File: src/rtl/seg_status_decoder.sv
// Fourteen-segment symbol set shared with the display driver, plus the
// receive-side decoder that turns the bus pattern back into a status code
// and polices the driver's transition rules.
package fourteen_segment_display;
    // Bit map: [0]a [1]b [2]c [3]d [4]e [5]f [6]g1 [7]g2
    //          [8]h [9]i [10]j [11]k [12]l [13]m [14]dp
    localparam logic [14:0] SEG_O     = 15'h003F;
    localparam logic [14:0] SEG_C     = 15'h0039;
    localparam logic [14:0] SEG_R     = 15'h10F3;
    localparam logic [14:0] SEG_W     = 15'h2836;
    localparam logic [14:0] SEG_C_DOT = 15'h4039;
    localparam logic [14:0] SEG_W_DOT = 15'h6836;
endpackage

module seg_status_decoder #(
    parameter int ALARM_CNT_W = 8,
    parameter int DWELL_W     = 8
) (
    input  logic                   clk_i,
    input  logic                   rst_ni,
    input  logic [14:0]            seg_i,
    input  logic                   clear_i,
    output logic [2:0]             status_o,
    output logic                   status_valid_o,
    output logic                   alarm_o,
    output logic                   illegal_pattern_o,
    output logic                   illegal_transition_o,
    output logic [ALARM_CNT_W-1:0] alarm_count_o,
    output logic [DWELL_W-1:0]     dwell_o
);
    import fourteen_segment_display::*;

    typedef enum logic [2:0] {
        ST_RESET    = 3'd0,
        ST_COLD     = 3'd1,
        ST_OKAY     = 3'd2,
        ST_WARM     = 3'd3,
        ST_TOO_COLD = 3'd4,
        ST_TOO_WARM = 3'd5,
        ST_UNKNOWN  = 3'd7
    } status_t;

    status_t                r_status;
    logic                   r_valid;
    logic                   r_alarm;
    logic                   r_pat;
    logic                   r_trans;
    logic [ALARM_CNT_W-1:0] r_cnt;
    logic [DWELL_W-1:0]     r_dwell;

    status_t w_new;
    logic    w_legal;
    logic    w_check;
    logic    w_new_alarm;
    logic    w_entry;
    logic    w_same;

    // Exact-match decode of the bus pattern; anything unrecognised is UNKNOWN.
    always_comb begin
        w_new = ST_UNKNOWN;
        case (seg_i)
            SEG_R:     w_new = ST_RESET;
            SEG_C:     w_new = ST_COLD;
            SEG_O:     w_new = ST_OKAY;
            SEG_W:     w_new = ST_WARM;
            SEG_C_DOT: w_new = ST_TOO_COLD;
            SEG_W_DOT: w_new = ST_TOO_WARM;
            default:   w_new = ST_UNKNOWN;
        endcase
    end

    // Allowed successor set of the previous status. RESET is always reachable
    // because the driver's own reset is asynchronous to this bus.
    always_comb begin
        w_legal = 1'b0;
        if (w_new == ST_RESET) begin
            w_legal = 1'b1;
        end else begin
            case (r_status)
                ST_RESET: w_legal = (w_new == ST_COLD) || (w_new == ST_OKAY) || (w_new == ST_WARM);
                ST_COLD:  w_legal = (w_new == ST_COLD) || (w_new == ST_OKAY) || (w_new == ST_WARM)
                                 || (w_new == ST_TOO_COLD);
                ST_OKAY:  w_legal = (w_new == ST_COLD) || (w_new == ST_OKAY) || (w_new == ST_WARM);
                ST_WARM:  w_legal = (w_new == ST_COLD) || (w_new == ST_OKAY) || (w_new == ST_WARM)
                                 || (w_new == ST_TOO_WARM);
                default:  w_legal = 1'b0;
            endcase
        end
    end

    // Transition checking needs a real history on both sides of the edge.
    assign w_check     = r_valid && (r_status != ST_UNKNOWN) && (w_new != ST_UNKNOWN);
    assign w_same      = (w_new == r_status);
    assign w_new_alarm = (w_new == ST_TOO_COLD) || (w_new == ST_TOO_WARM);
    assign w_entry     = w_new_alarm && (!r_valid || !w_same);

    // Status sampling, sticky flags and saturating counters. A clear that
    // coincides with a new event still records that event.
    always_ff @(posedge clk_i or negedge rst_ni) begin
        if (!rst_ni) begin
            r_status <= ST_RESET;
            r_valid  <= 1'b0;
            r_alarm  <= 1'b0;
            r_pat    <= 1'b0;
            r_trans  <= 1'b0;
            r_cnt    <= '0;
            r_dwell  <= '0;
        end else begin
            r_status <= w_new;
            r_valid  <= 1'b1;
            r_alarm  <= w_new_alarm;

            if (w_new == ST_UNKNOWN)    r_pat <= 1'b1;
            else if (clear_i)           r_pat <= 1'b0;

            if (w_check && !w_legal)    r_trans <= 1'b1;
            else if (clear_i)           r_trans <= 1'b0;

            if (clear_i)                r_cnt <= w_entry ? ALARM_CNT_W'(1) : '0;
            else if (w_entry && (r_cnt != '1)) r_cnt <= r_cnt + 1'b1;

            if (r_valid && w_same) begin
                if (r_dwell != '1) r_dwell <= r_dwell + 1'b1;
            end else begin
                r_dwell <= '0;
            end
        end
    end

    assign status_o             = r_status;
    assign status_valid_o       = r_valid;
    assign alarm_o              = r_alarm;
    assign illegal_pattern_o    = r_pat;
    assign illegal_transition_o = r_trans;
    assign alarm_count_o        = r_cnt;
    assign dwell_o              = r_dwell;

endmodule

File: config.mk
export PLATFORM = ihp-sg13g2
export DESIGN_NAME = seg_status_decoder
export DESIGN_NICKNAME = d
export VERILOG_FILES = /design/src/rtl/seg_status_decoder.sv
export SDC_FILE = /design/constraint.sdc
export NUM_CORES = 1
export LEC_CHECK = 0
export ABC_AREA = 1
export BUFFER_PORTS_ARGS = -buffer_cell sg13g2_buf_4
export CAP_MARGIN = 20
export CORE_MARGIN = 30
export CORE_UTILIZATION = 55
export CTS_CLUSTER_DIAMETER = 200
export DETAILED_ROUTE_END_ITERATION = 10
export PLACE_DENSITY_LB_ADDON = 0.25
export SLEW_MARGIN = 20
export SYNTH_ARGS = -nofsm -noshare
export SYNTH_HDL_FRONTEND = slang
export SYNTH_SLANG_ARGS = --single-unit
export TNS_END_PERCENT = 50
File: constraint.sdc
create_clock -name clk_i -period 3.2 [get_ports clk_i]
set_clock_uncertainty 0.1 [all_clocks]
set_input_delay 0.32 -clock clk_i [delete_from_list [all_inputs] [get_ports clk_i]]
set_output_delay 0.32 -clock clk_i [all_outputs]
set_load 0.1 [all_outputs]
==> results of run 1 <==
state kept, by name, summed over array words and instances (netlist names):
name and count:
illegal_pattern_o 1, alarm_count_o 8, status_o 3, alarm_o 1
dwell_o 8, illegal_transition_o 1, status_valid_o 1
logic make-up after synthesis:
family | synth area share, %
simple gates | 40.5
buf+inv | 7.96
flops | 43.8
compound gates | 5.78
xor+xnor | 1.69
other cells | 0.282
synth_stat cells:
cell | n | share of area, %
nand3_1 | 23 | 8.1
nor2_1 | 22 | 6.2
nor2b_2 | 3 | 1.5
dfrbpq_1 | 23 | 44
buf_2 | 1 | 0.35
inv_2 | 2 | 0.56
inv_1 | 32 | 6.8
a21o_1 | 1 | 0.49
nand3b_1 | 1 | 0.49
buf_1 | 1 | 0.28
nand2b_1 | 2 | 0.70
nor3_1 | 14 | 4.9
xnor2_1 | 3 | 1.7
nor2_2 | 2 | 0.85
nand4_1 | 3 | 1.3
nand2_2 | 6 | 2.5
a21oi_1 | 11 | 3.9
nand2_1 | 42 | 12
nor2b_1 | 6 | 2.1
tiehi | 1 | 0.28
o21ai_1 | 4 | 1.4
worst max path at each step:
stage / startpoint / endpoint / cells past startpoint
6_report: seg_i[1] / alarm_count_o[6]$_DFFE_PN0P_ / 16
5_1_grt: seg_i[3] / alarm_count_o[0]$_DFFE_PN0P_ / 14
4_1_cts: seg_i[3] / alarm_count_o[1]$_DFFE_PN0P_ / 14
3_5_place_dp: seg_i[3] / alarm_count_o[6]$_DFFE_PN0P_ / 14
3_3_place_gp: seg_i[1] / alarm_count_o[1]$_DFFE_PN0P_ / 16
2_1_floorplan: alarm_count_o[1]$_DFFE_PN0P_ / alarm_count_o[4]$_DFFE_PN0P_ / 15
power groups by stage:
stage          clock network [uW]  logic [uW]  registers (uW)
2_1_floorplan                   0        17.6             424
3_3_place_gp                    0        74.7             398
3_5_place_dp                    0        74.8             399
4_1_cts                      91.7        75.0             392
5_1_grt                      98.4        79.4             392
6_report                     87.0        74.1             392
stage by stage:
stage               hold WS [ps]  instance area [um2]  instances  utilization, %
floorplan                    273                 2570        203               -
global placement             188                 3180        246            68.5
detailed placement           194                 3180        246            68.5
CTS                          167                 3230        252            69.6
global route                 164                 3230        252            69.6
finish                       180                 3230        252            69.6
cell type report:
type / count / area (um2) / share of cell area, %
tie: 1 / 7.26 / 0.225
inverter: 34 / 189 / 5.85
sequential: 23 / 1130 / 34.9
timing repair buffer: 45 / 617 / 19.1
clock inverter: 1 / 5.44 / 0.169
multi-input combinational: 143 / 1240 / 38.3
clock buffer: 5 / 45.4 / 1.41
layer usage:
metal	wire length, um	vias up
Metal2	2850	565
Metal3	2100	31
Metal4	146	0
Metal5	0	-
Metal1	-	757
critical path: cells and delay by family:
family / cells / cell delay, ps
and+or+nand+nor: 13 / 1340
buffers and inverters: 3 / 150
==> reports/metrics.cfg, run 1 <==
[outcome]
outcome=complete, no violations

[sta]
maxSlewHeadroom_pct=89.9
hold_viol_final=0
fin_ws_ps=1370
fmax_mhz=545
drv_fanout=0
tightest_slew_ps=254
setup_viol=0
slew_viol_final=0
min_period_over_period_pct=57.3
rsz0062_at_grt=false
fin_crit_ps=1830
final.setup.tns_ps=0

[global_route]
grt-ovfl-total=0
busiest_layer=Metal2
grt_pass1_wl_um=8040
grt_max_degree=9
grt_pass1_vias=1297
antenna_found_initial=0
grtUsagemetal2_pct=11.5
gr-usage-all-layers_pct=4.47
grtUsagemetal4_pct=0
grt_util_metal3_pct=6.92

[min_path]
hold_path.class=in -> reg
holdPathEnd=alarm_count_o[7]$_DFFE_PN0P_
worstHoldPathCells=2
hold_start=clear_i

[drt]
wl_per_cell_um=20.2
vias_per_cell=5.37
wl_um=5100
drtPass1Iterations=4
route.vias.total=1353
drc=0
drt-initial-drc-count=98
ant_nets=0

[clock_network]
root_buffer=buf_2
numCtsBuffers=5
clock-sinks=23
cts_setup_buffers=0
cts_tree=built
cts_resized=0
clk_pin_slew_ps=60
htreeDepth=2
clk_latency_ps=190
hold_buffers=0
clock_path_buffers=2

[setup_path]
reg2reg_to=dwell_o[3]$_DFFE_PN0P_
slowest_stage=nand3_1
crit_type=in -> reg
regToRegStartpoint=dwell_o[0]$_DFFE_PN0P_
crit_required_ps=3180
crit_fanout=8
r2r_cells=12
crit_path_start_kind=input port
slowest_delay_ps=240
r2r_slack_ps=1630
cp-end-kind=flip-flop
crit_arrival_ps=1820
path_cells=buf_4, inv_1, nor3_1, nor2b_2, inv_1, nor3_1, nor2b_2, nand3_1, nand3_1, nand2_1, nor2b_1, nand2_2, nand3_1, nand2_2, nand2_1, nand2_1

[die]
rows=18
taps=0
die_w_um=128
dieArea_um2=16500
core_um2=4640
fp.dieH_um=128
start_util_pct=55.5
ioPinCount=41

[placement]
io_buffers=40
dp_slack_ps=1170
gp_congestion=0.510
dp_hpwl_um=4390

[power]
vdd_drop_max_mv=2.60
p_leak_uw=0.103
power.density_nw_per_um2=171
p_int_uw=446
p_comb_share_pct=13.4
switching_share_pct=19.4
pwr-share-seq_pct=70.9
finalPower_uw=553
p_sw_uw=107
clkPwrFrac_pct=15.7

[synthesis]
ys_ff_latch=23
yosysSeqAreaShare_pct=43.8
syn-cell-area_um2=2570
synthCells=203
synth_cell_types=21
synth_nets=221
syn_area_per_cell_um2=12.7
synth_warnings=1

[final_layout]
final_common_cell=nand2_1
final_cell_mix=nand2_1 (42), buf_4 (40), inv_1 (33), nand3_1 (23), dfrbpq_1 (23)
syn_to_final_growth_pct=25.3
drive_gt1_share_pct=23.0
nets=271
diodes=0
n_fill_cell=252

[flow_run]
drv_cap=0

(Power assumes the default switching activity.)
==> run 2, diff against run 1 <==
--- a/config.mk
+++ b/config.mk
@@ -9,7 +9,7 @@
 export BUFFER_PORTS_ARGS = -buffer_cell sg13g2_buf_4
 export CAP_MARGIN = 20
 export CORE_MARGIN = 30
-export CORE_UTILIZATION = 55
+export CORE_UTILIZATION = 48
 export CTS_CLUSTER_DIAMETER = 200
 export DETAILED_ROUTE_END_ITERATION = 10
 export PLACE_DENSITY_LB_ADDON = 0.25
==> constraint.sdc (replaced) <==
create_clock -name clk_i -period 1.6 [get_ports clk_i]
set_clock_uncertainty 0.1 [all_clocks]
set_input_delay 0.16 -clock clk_i [delete_from_list [all_inputs] [get_ports clk_i]]
set_output_delay 0.16 -clock clk_i [all_outputs]
set_load 0.1 [all_outputs]
==> run 2 against run 1 <==
  * Design area increased by 8.2%
  * Clock power grew to 2.8 times the previous value
  * Hold slack lost 150 ps
  * Non-clock buffer count increased by 26
  * Routed wire length up 3.5%
  * Critical endpoint is now dwell_o[3]$_DFFE_PN0P_
==> reports/metrics.cfg, run 2 (synthesized netlist as in run 1, its figures left out) <==
[clock_network]
clk_pin_slew_ps=40  ; -20 ps
clock-sinks=23  ; unchanged
numCtsBuffers=5  ; unchanged
clock_path_buffers=2  ; unchanged
clk_latency_ps=190  ; about the same
root_buffer=buf_4
htreeDepth=2  ; unchanged
cts_tree=built
hold_buffers=0  ; unchanged

[final_layout]
stdcell_count=279  ; +11%
n_fill_cell=297  ; +18%
final_common_cell=buf_4
final_cell_mix=buf_4 (47), nand2_1 (41), inv_1 (33), buf_1 (29), nand3_1 (23)
multi_input_comb_area_um2=1250  ; +1.2%
drive_gt1_share_pct=25.4  ; +2.4 points
nets=297  ; +9.6%
syn_to_final_growth_pct=35.6
diodes=0  ; unchanged
seqCellArea_um2=1140  ; +0.97%

[setup_path]
regToRegStartpoint=alarm_count_o[1]$_DFFE_PN0P_
slowest_delay_ps=140  ; -100 ps
cp-end-kind=flip-flop
crit_path_start_kind=input port
slowest_stage=nand2_1
path_cells=buf_4, nor2_1, nand2_2, nor3_1, nand2_1, nor2b_2, nand3_1, nand2_2, nand2_1, nand2_1, nor2_2, nand2_2, buf_2, buf_1, nor3_1
crit_type=in -> reg
startpoint=seg_i[10]
crit_fanout=7  ; -1
crit_required_ps=1550  ; -1630 ps
crit_arrival_ps=1460  ; -360 ps

[sta]
drv_fanout=0  ; unchanged
hold_viol_final=0  ; unchanged
fmax_mhz=664
slew_viol_final=0  ; unchanged
fin_ws_ps=94.7  ; -1270 ps
tightest_slew_ps=223  ; -30.8 ps
fin_crit_ps=1510
maxSlewHeadroom_pct=91.1  ; +1.2 points
setup_viol=0  ; unchanged
min_period_over_period_pct=94.1

[die]
fp.dieH_um=133  ; +3.8%
die_w_um=133  ; +3.8%
rows=19  ; +1
ioPinCount=41  ; unchanged
core_um2=5240  ; +13%
start_util_pct=49.1  ; -6.4 points
taps=0  ; unchanged
dieArea_um2=17800  ; +7.6%

[drt]
ant_nets=0  ; unchanged
drc=0  ; unchanged
drt-initial-drc-count=68  ; -31%
vias_per_cell=5.03  ; -6.3%
route.vias.total=1404  ; +3.8%
drtPass1Iterations=4  ; unchanged
wl_per_cell_um=18.9  ; -6.5%
wl_um=5280  ; +3.5%

[min_path]
hold_path.class=in -> reg
hold_start=clear_i

[power]
power.density_nw_per_um2=340  ; +98%
p_sw_uw=225  ; +110%
switching_share_pct=19.0  ; -0.41 points
p_comb_share_pct=12.8  ; -0.6 points
p_int_uw=961  ; +120%
pwr-share-seq_pct=66.7  ; -4.2 points
p_leak_uw=0.126  ; +23%
clkPwrFrac_pct=20.5  ; +4.8 points
vdd_drop_max_mv=2.12  ; -18%

[placement]
gp_congestion=0.516  ; +1.2%
dp_slack_ps=-108  ; -1280 ps
dp_hpwl_um=4420  ; +0.81%
io_buffers=40  ; unchanged
numPlacedInstances=267  ; +8.5%

[global_route]
gr-usage-all-layers_pct=4.19  ; -0.28 points
grt_pass1_vias=1416  ; +9.2%
grt_pass1_wl_um=8420  ; +4.8%
antenna_found_initial=0  ; unchanged
grt_max_degree=9  ; unchanged
grt-ovfl-total=0  ; unchanged

[flow_run]
drv_cap=0  ; unchanged

[outcome]
outcome=complete, no violations

==> run 2: cell types whose count changed in the layout (fill, tap and decap cells not counted), moves of 3 or more <==
cell,previous run,this run
buf_1,5,29
nor2_1,22,19
dfrbpq_1,23,17
buf_2,5,1
dfrbpq_2,0,6
nor2_2,2,5
buf_4,40,47
==> run 2: stage by stage <==
| stage | cell area, um2 | power [uW] | TNS, ps | utilization, % | hold slack, ps |
|---|---|---|---|---|---|
| after floorplan | 2590 | 887 | 0 | - | 113 |
| after global placement | 3350 | 952 | -806 | 63.9 | 186 |
| after detailed placement | 3350 | 953 | -1050 | 63.9 | 185 |
| after CTS | 3430 | 1200 | 0 | 65.5 | 25.2 |
| after global routing | 3490 | 1230 | -43.5 | 66.6 | 21.3 |
| final | 3490 | 1190 | 0 | 66.6 | 32.8 |
==> run 2: final cells by class <==
class	instances	share of cell area (%)
inverter	34	5.41
sequential	23	32.6
multi-input combinational	143	35.8
clock inverter	1	0.156
clock buffer	6	2.29
timing repair buffer	71	23.5
tie	1	0.208
==> run 2: worst paths after layout <==
path	to	slack (ps)	cells after the start
max in group asynchronous	dwell_o[1]$_DFFE_PN0P_	1070	2
setup reg to reg	alarm_count_o[2]$_DFFE_PN0P_	180	15
setup / recovery	dwell_o[3]$_DFFE_PN0P_	90	15
hold / removal	alarm_count_o[7]$_DFFE_PN0P_	30	2
min in group asynchronous	illegal_pattern_o$_DFFE_PN0P_	260	2
hold reg to reg	dwell_o[0]$_DFFE_PN0P_	200	1
==> run 2: critical path: cells and delay by family <==
family	cells	cell delay [ps]
buf+inv	3	290
simple gates	12	1030
==> run 2: repair_timing <==
action | CTS | global route
endpoints found under the setup margin | 0 | 15
setup buffers | 0 | 5
resized for setup | 0 | 4
==> run 2: power by group through the flow <==
stage                     Combinational, uW  Sequential, uW  Clock, uW
after floorplan                        34.9             852          0
after global placement                  152             801          0
after detailed placement                152             801          0
after CTS                               153             791        254
after global routing                    163             791        275
final                                   151             791        244
==> run 2: metal layers <==
metal,part of all wire (%),routed length [um],vias up,track usage [%]
Metal4,1.2,64,0,0
Metal3,40,2120,18,6.31
Metal5,0,0,-,0
Metal2,59,3100,573,11.0
Metal1,-,-,813,-
==> run 3, diff against run 2 <==
--- a/config.mk
+++ b/config.mk
@@ -7,9 +7,8 @@
 export LEC_CHECK = 0
 export ABC_AREA = 1
 export BUFFER_PORTS_ARGS = -buffer_cell sg13g2_buf_4
-export CAP_MARGIN = 20
 export CORE_MARGIN = 30
-export CORE_UTILIZATION = 48
+export CORE_UTILIZATION = 43
 export CTS_CLUSTER_DIAMETER = 200
 export DETAILED_ROUTE_END_ITERATION = 10
 export PLACE_DENSITY_LB_ADDON = 0.25
==> run 3 against run 2 <==
  * Routed wire length up 11%
  * Die area increased by 6.3%
  * Core utilization is 4.5 points lower
  * Hold slack got worse by 8.1 ps
  * Sequential cell count unchanged
  * Non-clock buffer count increased by 6
  * Design area rose by 3.3%
  * Largest cell class unchanged
==> reports/metrics.cfg, run 3 (synthesized netlist as in run 1, its figures left out) <==
[setup_path]
regToRegStartpoint=alarm_count_o[0]$_DFFE_PN0P_
r2r_slack_ps=170  ; about the same
reg2reg_to=alarm_count_o[2]$_DFFE_PN0P_
cp_top_family=simple AND/OR/NAND/NOR gates
cpMostUsedCell=nand3_1
crit_arrival_ps=1480  ; +20 ps
slowest_stage=nand3_1
r2r_cells=15  ; unchanged
path_buf_inv=4  ; +1
crit_required_ps=1580  ; +30 ps
cp-end-kind=flip-flop
slowest_delay_ps=140  ; about the same
crit_type=in -> reg
crit_path_start_kind=input port
crit_fanout=5  ; -2
path_cells=buf_4, nor2_2, nand3_1, buf_1, inv_2, nand3_1, nand2_2, nor2b_2, nand3_1, nand2_2, nand2_1, nand2_1, nor2_2, nand2_2, nand3_1, buf_2, nand3_1, nand2_2

[min_path]
hold_start=clear_i
worstHoldPathCells=2  ; unchanged
hold_path.class=in -> reg
holdPathEnd=alarm_count_o[7]$_DFFE_PN0P_

[die]
taps=0  ; unchanged
rows=20  ; +1
fp.dieH_um=137  ; +3.1%
ioPinCount=41  ; unchanged
start_util_pct=44.3  ; -4.8 points
dieArea_um2=18900  ; +6.3%
die_w_um=137  ; +3.1%
core_um2=5810  ; +11%

[sta]
setup_viol=0  ; unchanged
maxSlewHeadroom_pct=91.0  ; -0.14 points
tightest_slew_ps=227  ; +3.63 ps
min_period_over_period_pct=94.1  ; about the same
drv_fanout=0  ; unchanged
slew_viol_final=0  ; unchanged
fmax_mhz=664  ; about the same
hold_viol_final=0  ; unchanged
fin_hold_ws_ps=24.8  ; -8.05 ps
fin_crit_ps=1510  ; +0.827 ps

[power]
power.density_nw_per_um2=336  ; -1.1%
p_leak_uw=0.153  ; +21%
vdd_drop_max_mv=5.17  ; +140%
finalPower_uw=1210  ; +2.2%

[drt]
drtPass1Iterations=4  ; unchanged
wl_per_cell_um=20.5  ; +8.1%
vias_per_cell=5.10  ; +1.3%
ant_nets=0  ; unchanged
routed.top_layer=Metal4
route.vias.total=1458  ; +3.8%
wl_um=5850  ; +11%
wl_metal3_um=2610  ; +23%
wirelength_metal2_um=3180  ; +2.8%
drc=0  ; unchanged
drt-initial-drc-count=77  ; +13%
wl_metal4_um=59  ; -7.8%

[global_route]
grt_max_degree=9  ; unchanged
grt_pass1_wl_um=8730  ; +3.6%
antenna_found_initial=0  ; unchanged
gr-usage-all-layers_pct=4.07  ; -0.13 points
grt-ovfl-total=0  ; unchanged
grt_pass1_vias=1437  ; +1.5%

[final_layout]
multi_input_comb_area_um2=1270  ; +1.5%
final_common_cell=buf_4
nets=303  ; +2.0%
seqCellArea_um2=1140  ; unchanged
drive_gt1_share_pct=26.6  ; +1.1 points
syn_to_final_growth_pct=40.0
n_fill_cell=347  ; +17%
diodes=0  ; unchanged
final_cell_mix=buf_4 (43), nand2_1 (36), buf_1 (35), inv_1 (33), nand3_1 (23)

[flow_run]
drv_cap=0  ; unchanged

[placement]
gp_congestion=0.511  ; -1.1%
dp_hpwl_um=4770  ; +7.9%
io_buffers=40  ; unchanged

[clock_network]
clock_path_buffers=2  ; unchanged
clk_latency_ps=190  ; about the same
numCtsBuffers=5  ; unchanged
clk_pin_slew_ps=50  ; about the same
cts_tree=built
clock-sinks=23  ; unchanged
htreeDepth=2  ; unchanged
root_buffer=buf_4

[outcome]
outcome=complete, no violations

run 3: worst reg2reg max path: cells and delay by family (launching register included):
family | cells | stage delay [ps]
buffers and inverters | 5 | 330
flip-flops | 1 | 210
AND/OR/NAND/NOR | 10 | 680
run 3: what timing repair did:
action / 4_1_cts / 5_1_grt
setup buffers: 0 / 10
endpoints found under the setup margin: 0 / 13
hold buffers: 0 / 0
endpoints found under the hold margin: 0 / 0
gates resized for setup: 0 / 13
run 3: per-layer routing:
metal,vias up,GRT usage (%)
Metal4,0,0
Metal5,-,0
Metal2,619,9.86
Metal1,825,-
Metal3,14,6.74
run 3: final cells by class:
cell class,instances,area share (%)
clock buffer,7,2.42
clock inverter,1,0.151
inverter,34,5.23
multi-input combinational,143,35.2
sequential,23,31.6
tie,1,0.201
timing repair buffer,77,25.3
run 3: worst max-delay path by stage:
stage | from | end | slack [ps] | depth (start not counted)
after floorplan | alarm_count_o[1]$_DFFE_PN0P_ | alarm_count_o[4]$_DFFE_PN0P_ | 40 | 15
after global placement | seg_i[4] | dwell_o[0]$_DFFE_PN0P_ | -100 | 17
after detailed placement | seg_i[7] | dwell_o[0]$_DFFE_PN0P_ | -120 | 16
after CTS | seg_i[7] | dwell_o[0]$_DFFE_PN0P_ | 80 | 16
after global routing | seg_i[3] | alarm_count_o[5]$_DFFE_PN0P_ | -30 | 18
final | seg_i[7] | alarm_count_o[2]$_DFFE_PN0P_ | 90 | 18
run 3: power by group:
part	total, uW	switching (uW)	internal, uW
Sequential	792	9.82	782
Clock	256	125	131
Combinational	164	101	63.3
run 3: through the flow:
step                      TNS (ps)  cells  utilization [%]  cell area (um2)  setup slack, ps
after floorplan                  0    203                -             2590             44.9
after global placement       -1050    268             57.8             3360             -102
after detailed placement     -1360    268             57.8             3360             -124
after CTS                        0    276             59.4             3450             83.0
after global routing          -204    286             62.1             3610            -32.6
final                            0    286             62.1             3610             93.8
